File: config.mk
export PLATFORM = ihp-sg13g2
export DESIGN_NAME = forward_hazard_unit
export DESIGN_NICKNAME = d
export VERILOG_FILES = /design/src/rtl/forward_hazard_unit_pkg.sv /design/src/rtl/forward_hazard_unit_hazard_slot.sv /design/src/rtl/forward_hazard_unit.sv
export SDC_FILE = /design/constraint.sdc
export NUM_CORES = 1
export LEC_CHECK = 0
export ABC_AREA = 1
export ABC_CLOCK_PERIOD_IN_PS = 1700
export BUFFER_PORTS_ARGS = -buffer_cell sg13g2_buf_4
export CAP_MARGIN = 20
export CORE_MARGIN = 35
export CORE_UTILIZATION = 50
export CTS_BUF_LIST = sg13g2_buf_16
export DETAILED_ROUTE_END_ITERATION = 8
export GPL_TIMING_DRIVEN = 0
export HOLD_SLACK_MARGIN = 0.08
export PLACE_DENSITY = 0.84
export SLEW_MARGIN = 20
export SYNTH_ARGS = -nofsm -noshare
export SYNTH_HDL_FRONTEND = slang
export SYNTH_SLANG_ARGS = --single-unit
File: constraint.sdc
create_clock -name clk_i -period 1.7 [get_ports clk_i]
set_clock_uncertainty 0.1 [all_clocks]
set_input_delay 0.17 -clock clk_i [delete_from_list [all_inputs] [get_ports clk_i]]
set_output_delay 0.17 -clock clk_i [all_outputs]
set_load 0.02 [all_outputs]
File: src/rtl/forward_hazard_unit_pkg.sv
// Shared definitions for the forwarding/hazard unit and the datapath operand muxes:
// mux select encodings, pipeline slot record and the forwarding priority function.
package forward_hazard_unit_pkg;

   localparam int DEF_REG_ADDR_W = 5;

   // Operand mux selects; 2'b11 is never produced.
   localparam logic [1:0] FWD_REGFILE = 2'b00;
   localparam logic [1:0] FWD_MEMWB   = 2'b01;
   localparam logic [1:0] FWD_EXMEM   = 2'b10;

   typedef struct packed {
      logic                      valid;
      logic [DEF_REG_ADDR_W-1:0] rs;
      logic [DEF_REG_ADDR_W-1:0] rt;
      logic [DEF_REG_ADDR_W-1:0] rd;
      logic                      regwrite;
      logic                      memread;
   } slot_t;

   localparam slot_t SLOT_BUBBLE = '0;

   // True when a slot will write a nonzero register equal to src.
   function automatic logic produces(input slot_t s, input logic [DEF_REG_ADDR_W-1:0] src);
      return s.valid && s.regwrite && (s.rd != '0) && (s.rd == src);
   endfunction

   // Most recent producer wins: the MEM slot is checked before the WB slot.
   function automatic logic [1:0] fwd_sel(input logic ex_valid,
                                          input logic [DEF_REG_ADDR_W-1:0] src,
                                          input slot_t mem, input slot_t wb);
      logic [1:0] sel;
      sel = FWD_REGFILE;
      if (ex_valid) begin
         if (produces(mem, src))     sel = FWD_EXMEM;
         else if (produces(wb, src)) sel = FWD_MEMWB;
      end
      return sel;
   endfunction

endpackage

File: src/rtl/forward_hazard_unit_hazard_slot.sv
// One pipeline slot record; reset and bubble both clear it so no stale
// register numbers linger in an invalid slot.
module hazard_slot
   import forward_hazard_unit_pkg::*;
(
   input  logic  clk,
   input  logic  rst,
   input  logic  bubble,
   input  slot_t d,
   output slot_t q
);

   always_ff @(posedge clk or posedge rst) begin
      if (rst)         q <= SLOT_BUBBLE;
      else if (bubble) q <= SLOT_BUBBLE;
      else             q <= d;
   end

endmodule

File: src/rtl/forward_hazard_unit.sv
// Forwarding select and load-use stall detection for a classic 5-stage pipeline,
// tracking the instructions in EX, MEM and WB as three shadow slots.
module forward_hazard_unit
   import forward_hazard_unit_pkg::*;
#(
   parameter int REG_ADDR_W = DEF_REG_ADDR_W,
   parameter int CNT_W      = 16
) (
   input  logic                  clk_i,
   input  logic                  rst_i,
   input  logic                  id_valid_i,
   input  logic [REG_ADDR_W-1:0] id_rs_i,
   input  logic [REG_ADDR_W-1:0] id_rt_i,
   input  logic [REG_ADDR_W-1:0] id_rd_i,
   input  logic                  id_regwrite_i,
   input  logic                  id_memread_i,
   input  logic                  flush_i,
   output logic [1:0]            forward_a_o,
   output logic [1:0]            forward_b_o,
   output logic                  stall_o,
   output logic [CNT_W-1:0]      stall_cnt_o
);

   slot_t id_slot, ex_q, mem_q, wb_q;
   logic  ex_bubble;
   logic  load_use;

   always_comb begin
      id_slot          = SLOT_BUBBLE;
      id_slot.valid    = id_valid_i;
      id_slot.rs       = id_rs_i;
      id_slot.rt       = id_rt_i;
      id_slot.rd       = id_rd_i;
      id_slot.regwrite = id_regwrite_i;
      id_slot.memread  = id_memread_i;
   end

   // A pending load in EX whose result the ID instruction needs; flush kills the consumer.
   assign load_use = ex_q.valid && ex_q.memread && ex_q.regwrite && (ex_q.rd != '0) &&
                     ((ex_q.rd == id_rs_i) || (ex_q.rd == id_rt_i));
   assign stall_o  = id_valid_i && !flush_i && load_use;

   assign ex_bubble = stall_o || flush_i || !id_valid_i;

   hazard_slot u_ex  (.clk(clk_i), .rst(rst_i), .bubble(ex_bubble), .d(id_slot), .q(ex_q));
   hazard_slot u_mem (.clk(clk_i), .rst(rst_i), .bubble(1'b0),      .d(ex_q),    .q(mem_q));
   hazard_slot u_wb  (.clk(clk_i), .rst(rst_i), .bubble(1'b0),      .d(mem_q),   .q(wb_q));

   assign forward_a_o = fwd_sel(ex_q.valid, ex_q.rs, mem_q, wb_q);
   assign forward_b_o = fwd_sel(ex_q.valid, ex_q.rt, mem_q, wb_q);

   always_ff @(posedge clk_i or posedge rst_i) begin
      if (rst_i)
         stall_cnt_o <= '0;
      else if (stall_o && (stall_cnt_o != {CNT_W{1'b1}}))
         stall_cnt_o <= stall_cnt_o + CNT_W'(1);
   end

   // Source fields of the older slots only matter in EX; memread only matters in EX.
   logic unused_slot_bits;
   assign unused_slot_bits = ^{mem_q.rt, mem_q.memread, wb_q.rs, wb_q.rt, wb_q.memread, ex_q.rt[0] & 1'b0};

endmodule

==> results_dict.tcl, run 1 <==
set metrics [dict create \
    ir_worst_vdd_mv 3.628 \
    grt_use_metal2_pct 15.40 \
    grtUsageTotal_pct 5.318 \
    taps 0 \
    cts-root-buf "buf_16" \
    hp-class "in2reg" \
    viasPerCell 6.141 \
    ant_nets 0 \
    cp_common_cell "buf_1" \
    slowest_stage "dfrbpq_2" \
    numCtsBuffers 9 \
    cts_sinks 48 \
    violations "setup timing" \
    yosys.area.top_type "dfrbpq_1" \
    first_iter_violations 133 \
    die_height_um 160.5 \
    coreArea_mm2 0.007845 \
    worst_slack_ps -171.4 \
    synth.top_cell.area_share_pct 57.47 \
    h-tree-depth 3 \
    required_ps 1630 \
    postSynthNetCount 250 \
    crit_chain "nand2_2 -> nor3_2 -> buf_1 -> buf_1 -> buf_1 -> buf_1 -> buf_1 -> buf_1 -> buf_1 -> buf_1 -> buf_1 -> buf_1 -> buf_1 -> nand3_1 -> xnor2_1 -> nand3_1 -> nand2_1" \
    worst_pin_slew_ps 285.7 \
    leakage_nw 182.3 \
    rsz0062_at_grt "yes" \
    max_cap_violations 0 \
    relSlewSlack_pct 88.61 \
    cellPowerDensity_mw_per_mm2 472.3 \
    drt_drc_violations_left 0 \
    clk_pin_slew_ps 20 \
    final_area_mm2 0.005944 \
    stdcell_count 347 \
    use_metal3_pct 6.645 \
    power_mw 2.807 \
    syn-cell-area_mm2 0.004091 \
    area_growth_pct 45.28 \
    dieWidth_um 160.5 \
    dieArea_mm2 0.02575 \
    synthTopCellsByArea "dfrbpq_1 (57%), nand2_1 (6.6%), xnor2_1 (6.4%)" \
    core.rowCount 23 \
    timing.final.crit_share_pct 110.1 \
    critPathArrivalTime_ps 1810 \
    diodes 0 \
    max_freq_mhz 534.4 \
    io_buffers 41 \
    num_vias 2131 \
    drive_gt1_share_pct 26.22 \
    avgSynthCellArea_um2 17.87 \
    antenna_found_initial 0 \
    crit_type "reg2reg" \
    setup_viol 14 \
    io_pins 42 \
    drt-pass1-iter-count 4 \
    critPathTopFamily "buffers and inverters" \
    use_metal4_pct 0.1863 \
    seq_area_frac_synth_pct 57.47 \
    critPathMaxFanout 4 \
    final_nets 370 \
    endpoint_kind "flip-flop" \
    cp_num_buf_inv 11 \
    hpwl_um 6201 \
    grt_pass1_wl_um 15110 \
    overflow 0 \
    fin_crit_ps 1871 \
    avgRoutedWirePerCell_um 30.43 \
    synth.distinct_cells 27 \
    tritoncts "done" \
    tns_ps -1161 \
    place.gp.congestion 0.4897 \
    clock_path_buffers 2 \
    outcome "complete, but fails checks" \
    grt_pass1_vias 2022 \
    yosys_register_bits 48 \
    synthCells 229 \
    slew_violations 0 \
    busiest_layer "Metal2" \
    grt_max_degree 9 \
    hold_violations 0 \
    drv_fanout 0 \
    start_kind "flip-flop" \
    ys_warn_count 1 \
    initial_utilization_pct 52.15 \
    wirelength_um 10560 \
    dp.cells 284 \
    post_dp_cell_area_mm2 0.004788 \
    clock_latency_ps 160 \
    max_stage_delay_ps 190 \
]
worst paths after layout:
path	from	to	slack [ps]	cells past startpoint
worst max-delay path	stall_cnt_o[0]$_DFFE_PP0P_	stall_cnt_o[6]$_DFFE_PP0P_	-170	17
worst min-delay path	id_rs_i[4]	u_ex.q[16]$_DFF_PP0_	110	3
worst max register to register	stall_cnt_o[0]$_DFFE_PP0P_	stall_cnt_o[6]$_DFFE_PP0P_	-170	17
worst min register to register	u_ex.q[1]$_DFF_PP0_	u_mem.q[1]$_DFF_PP0_	110	0
max in group asynchronous	rst_i	u_ex.q[10]$_DFF_PP0_	660	5
min in group asynchronous	rst_i	u_wb.q[6]$_DFF_PP0_	300	3
cells in the mapped netlist (all sizes together):
cell and number:
a21oi 4, and4 1, nand4 6, nand2 39, or3 1, inv 23, nand3 19, a22oi 3
dfrbpq 48, xnor2 18, and2 2, buf 4, xor2 15, nor2b 16, or2 1, a221oi 1
nand3b 1, nor4 4, nor3 9, nor2 12, o21ai 2
tightest hold or removal path: stages:
cell and delay [ps]:
buf_4 60, inv_1 50, nor2_1 50
placed cells by master (no fill, tap or decap), drive strengths merged:
cell type	netlist	layout
nand3b	1	1
nor2b	16	16
or3	1	1
nor3	9	9
nor2	12	12
xnor2	18	18
and2	2	2
a22oi	3	3
a21oi	4	4
inv	23	23
dfrbpq	48	48
xor2	15	15
o21ai	2	2
nand3	19	19
or2	1	1
dlygate4sd3	0	16
nor4	4	4
buf	4	106
a221oi	1	1
nand2	39	39
nand4	6	6
and4	1	1
stage by stage:
| step | setup WS (ps) | hold slack, ps | util (%) |
|---|---|---|---|
| after global routing | -273.6 | 102.2 | 75.76 |
| after global placement | -126.4 | 96.37 | 59.74 |
| after detailed placement | -496.3 | 99.38 | 61.03 |
| final | -171.4 | 106.5 | 75.76 |
| after CTS | -46.22 | 101.1 | 74.01 |
| after floorplan | 3.109 | 93.16 | - |
timing repair:
item,in CTS,in global routing
hold buffers,16,0
pin swaps,21,18
gates cloned,0,0
hold endpoints to repair,16,0
setup buffers,36,18
gates resized for setup,24,15
setup endpoints to repair,16,25
report_power, final:
part	total, mW	internal, mW	switching, mW
clock	1.09	0.768	0.322
sequential	1.58	1.56	0.0189
combinational	0.134	0.0789	0.0550
total	2.81	2.41	0.396
state kept, by name, summed over array words and instances (netlist names):
| name | cells |
|---|---|
| u_wb.q | 7 |
| stall_cnt_o | 16 |
| u_ex.q | 18 |
| u_mem.q | 7 |
per-layer routing:
metal | up-vias | wire length, µm
Metal2 | 993 | 6099
Metal5 | - | 16
Metal4 | 4 | 787
Metal3 | 114 | 3654
Metal1 | 1020 | -
kinds of logic after synthesis:
kind of cell / after synthesis / share of synthesized area (%)
AOI/OAI and AO/OA: 10 / 2.481
xor gates and xnor gates: 33 / 11.71
and+or+nand+nor: 111 / 23.81
DFF: 48 / 57.47
buffers and inverters: 27 / 4.523
cell type report:
class                           count  area, µm²
Timing Repair Buffer              109       1354
Clock buffer                        9      408.2
Fill cell                         273       1901
Sequential cell                    48       2361
Inverter                           23      132.5
Buffer                              4      76.20
Multi-Input combinational cell    154       1613
(Power assumes the default switching activity.)
==> run 2: changes to the inputs <==
--- a/config.mk
+++ b/config.mk
@@ -6,16 +6,16 @@
 export NUM_CORES = 1
 export LEC_CHECK = 0
 export ABC_AREA = 1
-export ABC_CLOCK_PERIOD_IN_PS = 1700
+export ABC_CLOCK_PERIOD_IN_PS = 2100
 export BUFFER_PORTS_ARGS = -buffer_cell sg13g2_buf_4
 export CAP_MARGIN = 20
 export CORE_MARGIN = 35
-export CORE_UTILIZATION = 50
+export CORE_UTILIZATION = 55
 export CTS_BUF_LIST = sg13g2_buf_16
 export DETAILED_ROUTE_END_ITERATION = 8
 export GPL_TIMING_DRIVEN = 0
 export HOLD_SLACK_MARGIN = 0.08
-export PLACE_DENSITY = 0.84
+export PLACE_DENSITY = 0.88
 export SLEW_MARGIN = 20
 export SYNTH_ARGS = -nofsm -noshare
 export SYNTH_HDL_FRONTEND = slang
==> constraint.sdc (replaced) <==
create_clock -name clk_i -period 2.1 [get_ports clk_i]
set_clock_uncertainty 0.1 [all_clocks]
set_input_delay 0.21 -clock clk_i [delete_from_list [all_inputs] [get_ports clk_i]]
set_output_delay 0.21 -clock clk_i [all_outputs]
set_load 0.02 [all_outputs]
==> results_dict.tcl, run 2 (synthesized netlist as in run 1, its figures left out) <==
set metrics [dict create \
    outcome "finished, final reports clean" \
    ff2ff_path_depth 14 \
    worst_slack_ps 122.0 \
    hp-class "in2reg" \
    h-tree-depth 3 \
    clk_pin_slew_ps 20 \
    clock_path_buffers 2 \
    seqPwrFrac_pct 57.0 \
    seq_area_mm2 0.002357 \
    p_int_mw 1.935 \
    setup_viol 0 \
    required_ps 2040 \
    crit_type "reg2reg" \
    dieArea_mm2 0.02441 \
    grt_pass1_wl_um 12640 \
    die_height_um 156.3 \
    worstHoldPathCells 2 \
    ant_nets 0 \
    numCtsBuffers 9 \
    critPathMaxFanout 8 \
    holdWs_ps 99.58 \
    dp.cells 284 \
    grt_pass1_vias 1794 \
    num_vias 1780 \
    core.rowCount 22 \
    tritoncts "done" \
    hold_violations 0 \
    post_dp_cell_area_mm2 0.004788 \
    drive_gt1_share_pct 22.00 \
    stdcell_count 300 \
    clock_latency_ps 160 \
    first_iter_violations 137 \
    final_cell_mix "dfrbpq_1 (45), buf_4 (43), nand2_1 (37), inv_1 (22), nand3_1 (19)" \
    hpwl_um 6044 \
    slew_violations 0 \
    largest_register "u_ex.q" \
    swShare_pct 13.80 \
    p_sw_mw 0.3098 \
    grt_max_degree 9 \
    io_pins 42 \
    max_freq_mhz 505.6 \
    viasPerCell 5.933 \
    antenna_found_initial 0 \
    drv_fanout 0 \
    ir_worst_vdd_mv 8.570 \
    clockPowerShare_pct 39.3 \
    io_buffers 41 \
    cellPowerDensity_mw_per_mm2 426.3 \
    taps 0 \
    grtUsageTotal_pct 4.697 \
    critPathArrivalTime_ps 1920 \
    multi_input_comb_area_mm2 0.001555 \
    overflow 0 \
    rrSetupSlack_ps 120 \
    wirelength_um 8284 \
    area_growth_pct 28.69 \
    drt-pass1-iter-count 4 \
    largest_register_ffs 18 \
    r2r-end "stall_cnt_o[0]$_DFFE_PP0P_" \
    mostFrequentLayoutCell "dfrbpq_1" \
    relSlewSlack_pct 85.76 \
    initial_utilization_pct 57.26 \
    reg_top3 "u_ex.q (18), stall_cnt_o (16)" \
    cts_sinks 48 \
    power_mw 2.245 \
    final_nets 323 \
    post-place-ws_ps -146.5 \
    place.gp.congestion 0.4927 \
    crit_chain "nand2_2 -> nor3_2 -> nand4_1 -> buf_2 -> nor3_2 -> nand4_1 -> nor3_2 -> nand3_1 -> buf_4 -> buf_2 -> nand2_2 -> buf_2 -> nand2_1 -> nand2_1" \
    start_kind "flip-flop" \
    endpoint_kind "flip-flop" \
    holdPathEnd "u_ex.q[0]$_DFF_PP0_" \
    fillers 280 \
    coreArea_mm2 0.007145 \
    ctsHoldBuffers 0 \
    avgRoutedWirePerCell_um 27.61 \
    r2r_start "stall_cnt_o[0]$_DFFE_PP0P_" \
    final_area_mm2 0.005265 \
    fin_crit_ps 1978 \
    drt_drc_violations_left 0 \
    leakage_nw 165.2 \
    timing.final.crit_share_pct 94.19 \
    power_frac_comb_pct 3.7 \
    max_cap_violations 0 \
    cts-root-buf "buf_16" \
    min_from "id_memread_i" \
    dieWidth_um 156.3 \
    worst_pin_slew_ps 357.1 \
    slowest_stage "dfrbpq_2" \
    max_stage_delay_ps 220 \
    diodes 0 \
]
## run 2: cell types whose count changed in the layout (fill, tap and decap cells not counted), moves of 2 or more
cell and delta:
buf_1 -22, buf_16 -2, buf_2 -3, buf_4 -2
buf_8 -2, dfrbpq_1 +2, dfrbpq_2 -2, dlygate4sd3_1 -16
nand2_1 +9, nand2_2 -9, nor3_1 +3, nor3_2 -3
## run 2: layer usage
metal	vias up	wire length (µm)	track usage (%)
Metal1	926	-	-
Metal2	802	4841	13.18
Metal3	52	3100	6.280
Metal4	0	343	0.09154
Metal5	-	0	0
## run 2: cell type report
cell class	instances	share of cell area, %
Buffer	4	1.034
Sequential cell	48	44.76
Clock buffer	9	7.753
Inverter	23	2.481
Timing Repair Buffer	62	14.44
Multi-Input combinational cell	154	29.53
## run 2: how the worst max path moves through the flow
stage	endpoint	cells after the start	start	slack [ps]
after global placement	stall_cnt_o[6]$_DFFE_PP0P_	11	stall_cnt_o[0]$_DFFE_PP0P_	260
after global routing	stall_cnt_o[0]$_DFFE_PP0P_	14	stall_cnt_o[0]$_DFFE_PP0P_	-5
after CTS	stall_cnt_o[13]$_DFFE_PP0P_	14	stall_cnt_o[0]$_DFFE_PP0P_	30
final	stall_cnt_o[0]$_DFFE_PP0P_	14	stall_cnt_o[0]$_DFFE_PP0P_	120
after floorplan	stall_cnt_o[4]$_DFFE_PP0P_	11	stall_cnt_o[0]$_DFFE_PP0P_	400
after detailed placement	stall_cnt_o[13]$_DFFE_PP0P_	13	stall_cnt_o[0]$_DFFE_PP0P_	-150
## run 2: through the flow
step,util (%),TNS [ps]
final,73.69,0
after global routing,73.69,-4.501
after CTS,73.21,0
after detailed placement,67.01,-1350
after global placement,65.59,0
after floorplan,-,0
## run 2: critical path: cells and delay by family (launching register included)
| kind | cells | cell delay [ps] |
|---|---|---|
| and+or+nand+nor | 10 | 1060 |
| buffers and inverters | 4 | 480 |
| DFF | 1 | 220 |
## run 2: power by group through the flow
stage               sequential (mW)  combinational [mW]  clock, mW
detailed placement             1.29              0.0826          0
CTS                            1.28              0.0839      0.886
finish                         1.28              0.0836      0.881
floorplan                      1.28              0.0472          0
global placement               1.29              0.0762          0
global route                   1.28              0.0913      0.918
## run 2: timing repair
item / CTS / global route
cloned: 0 / 0
setup buffers: 4 / 3
resized for setup: 2 / 5
pin swaps: 2 / 3
setup endpoints to repair: 11 / 12
==> run 3: changes to the inputs <==
--- a/config.mk
+++ b/config.mk
@@ -5,7 +5,6 @@
 export SDC_FILE = /design/constraint.sdc
 export NUM_CORES = 1
 export LEC_CHECK = 0
-export ABC_AREA = 1
 export ABC_CLOCK_PERIOD_IN_PS = 2100
 export BUFFER_PORTS_ARGS = -buffer_cell sg13g2_buf_4
 export CAP_MARGIN = 20
==> results_dict.tcl, run 3 <==
set metrics [dict create \
    outcome "finished, final reports clean" \
    dieWidth_um 155.4 \
    worst_pin_slew_ps 376.9 \
    num_vias 1657 \
    routed.top_layer "Metal4" \
    ff2ff_path_depth 7 \
    r2r_start "stall_cnt_o[8]$_DFFE_PP0P_" \
    grt_max_degree 9 \
    io_pins 42 \
    fin_crit_ps 1745 \
    critPathMaxFanout 8 \
    diodes 0 \
    ctsHoldBuffers 0 \
    taps 0 \
    power_frac_comb_pct 4.3 \
    wl_metal4_um 179 \
    grt_pass1_vias 1692 \
    holdWs_ps 94.10 \
    grtUsageTotal_pct 4.671 \
    cts_resized 0 \
    wl_metal3_um 3333 \
    numCtsBuffers 9 \
    seqPwrFrac_pct 56.6 \
    reg_top3 "u_ex.q (18), stall_cnt_o (16)" \
    p_sw_mw 0.3259 \
    drv_fanout 0 \
    initial_utilization_pct 59.46 \
    antenna_found_initial 0 \
    coreArea_mm2 0.006744 \
    h-tree-depth 3 \
    mostFrequentLayoutCell "dfrbpq_1" \
    synth_most_common_cell "dfrbpq_1" \
    wl_metal2_um 4756 \
    core.rowCount 21 \
    avgSynthCellArea_um2 19.66 \
    first_iter_violations 135 \
    hold_violations 0 \
    dieArea_mm2 0.02414 \
    clk_pin_slew_ps 20 \
    cts_setup_buffers 0 \
    cellPowerDensity_mw_per_mm2 442.6 \
    final_cell_mix "dfrbpq_1 (48), buf_4 (44), xor2_1 (36), inv_1 (23), nor2_1 (19)" \
    swShare_pct 14.42 \
    synth.distinct_cells 26 \
    tns_ps 0 \
    cp-startpoint "stall_cnt_o[8]$_DFFE_PP0P_" \
    largest_register "u_ex.q" \
    timing.final.crit_share_pct 83.08 \
    setup_viol 0 \
    synthMuxAreaShare_pct 0.9050 \
    clockPowerShare_pct 39.1 \
    cts-root-buf "buf_16" \
    synth-simple-area-share_pct 18.05 \
    synth_compound_area_share_pct 1.583 \
    tritoncts "done" \
    ir_worst_vdd_mv 2.411 \
    clock_path_buffers 2 \
    drive_gt1_share_pct 21.35 \
    crit_type "reg2reg" \
    endpoint_kind "flip-flop" \
    synth_flop_cell "dfrbpq_1" \
    synthTopCellsByArea "dfrbpq_1 (59%), xor2_1 (13%), nor4_1 (4.9%)" \
    relSlewSlack_pct 84.97 \
    leakage_nw 147.9 \
    crit_path_end "stall_cnt_o[8]$_DFFE_PP0P_" \
    final_nets 290 \
    worst_slack_ps 355.3 \
    viasPerCell 6.206 \
    yosys_register_bits 48 \
    slew_violations 0 \
    clock_latency_ps 160 \
    seq_area_frac_synth_pct 58.64 \
    critPathArrivalTime_ps 1660 \
    rsz0062_at_grt "no" \
    r2r-end "stall_cnt_o[8]$_DFFE_PP0P_" \
    ys_warn_count 1 \
    hpwl_um 6032 \
    drt-pass1-iter-count 4 \
    synth.top_cell.area_share_pct 58.64 \
    die_height_um 155.4 \
    max_freq_mhz 573.2 \
    synth_common_cells "dfrbpq_1 (48), xor2_1 (36), inv_1 (23)" \
    drt_drc_violations_left 0 \
    rrSetupSlack_ps 360 \
    yosys.area.top_type "dfrbpq_1" \
    area_growth_pct 27.38 \
    hp-class "in2reg" \
    post-place-ws_ps 445.9 \
    cts_sinks 48 \
    grt_pass1_wl_um 12260 \
    io_buffers 41 \
    p_int_mw 1.934 \
    start_kind "flip-flop" \
    largest_register_ffs 18 \
    fin_util_pct 75.73 \
    synthCells 204 \
    max_cap_violations 0 \
    ant_nets 0 \
    place.gp.congestion 0.4950 \
    yosys.area_share.xor_xnor_pct 15.57 \
    required_ps 2020 \
    avgRoutedWirePerCell_um 30.97 \
    synth_comb_area_leader "simple AND/OR/NAND/NOR gates" \
    syn-cell-area_mm2 0.004010 \
    overflow 0 \
    postSynthNetCount 225 \
    wirelength_um 8269 \
]
## run 3: how the worst min path moves through the flow
| stage | slack, ps | startpoint | to | cells after the start |
|---|---|---|---|---|
| after floorplan | 90 | u_mem.q[17]$_DFF_PP0_ | u_wb.q[17]$_DFF_PP0_ | 0 |
| after global placement | 100 | u_mem.q[17]$_DFF_PP0_ | u_wb.q[17]$_DFF_PP0_ | 0 |
| after detailed placement | 100 | u_mem.q[17]$_DFF_PP0_ | u_wb.q[17]$_DFF_PP0_ | 0 |
| after CTS | 90 | id_memread_i | u_ex.q[0]$_DFF_PP0_ | 3 |
| after global routing | 80 | id_regwrite_i | u_ex.q[1]$_DFF_PP0_ | 3 |
| final | 90 | id_regwrite_i | u_ex.q[1]$_DFF_PP0_ | 3 |
## run 3: layout make-up
class                           instances  area (µm²)
Buffer                                  6       85.28
Clock buffer                            9       408.2
Fill cell                             253        1637
Inverter                               23       125.2
Multi-Input combinational cell        127        1448
Sequential cell                        48        2351
Timing Repair Buffer                   54       689.5
## run 3: critical path, cell delays in order, from the launching register on
cell	delay (ps)
dfrbpq_1	240
and4_1	240
nand4_1	190
o21ai_1	300
buf_8	150
buf_1	160
nor4_1	100
xor2_1	120
## run 3: through the flow
stage | area [µm²] | instances | power (mW)
finish | 5108 | 267 | 2.261
global route | 5108 | 267 | 2.307
CTS | 5108 | 267 | 2.267
detailed placement | 4699 | 258 | 1.381
global placement | 4605 | 245 | 1.373
floorplan | 4010 | 204 | 1.336
## run 3: logic make-up after synthesis
kind of cell,count (synthesis)
flops,48
compound gates,6
xor+xnor,43
mux,2
simple gates,76
buf+inv,29
## run 3: power groups by stage
stage / clock network (mW) / registers [mW] / logic [mW]
floorplan: 0 / 1.29 / 0.0511
global placement: 0 / 1.29 / 0.0848
detailed placement: 0 / 1.29 / 0.0930
CTS: 0.892 / 1.28 / 0.0955
global route: 0.922 / 1.28 / 0.103
finish: 0.885 / 1.28 / 0.0961
## run 3: per-layer routing
layer | vias to the layer above | GRT usage [%]
Metal5 | - | 0
Metal4 | 0 | 0
Metal3 | 51 | 6.954
Metal2 | 763 | 12.29
Metal1 | 843 | -
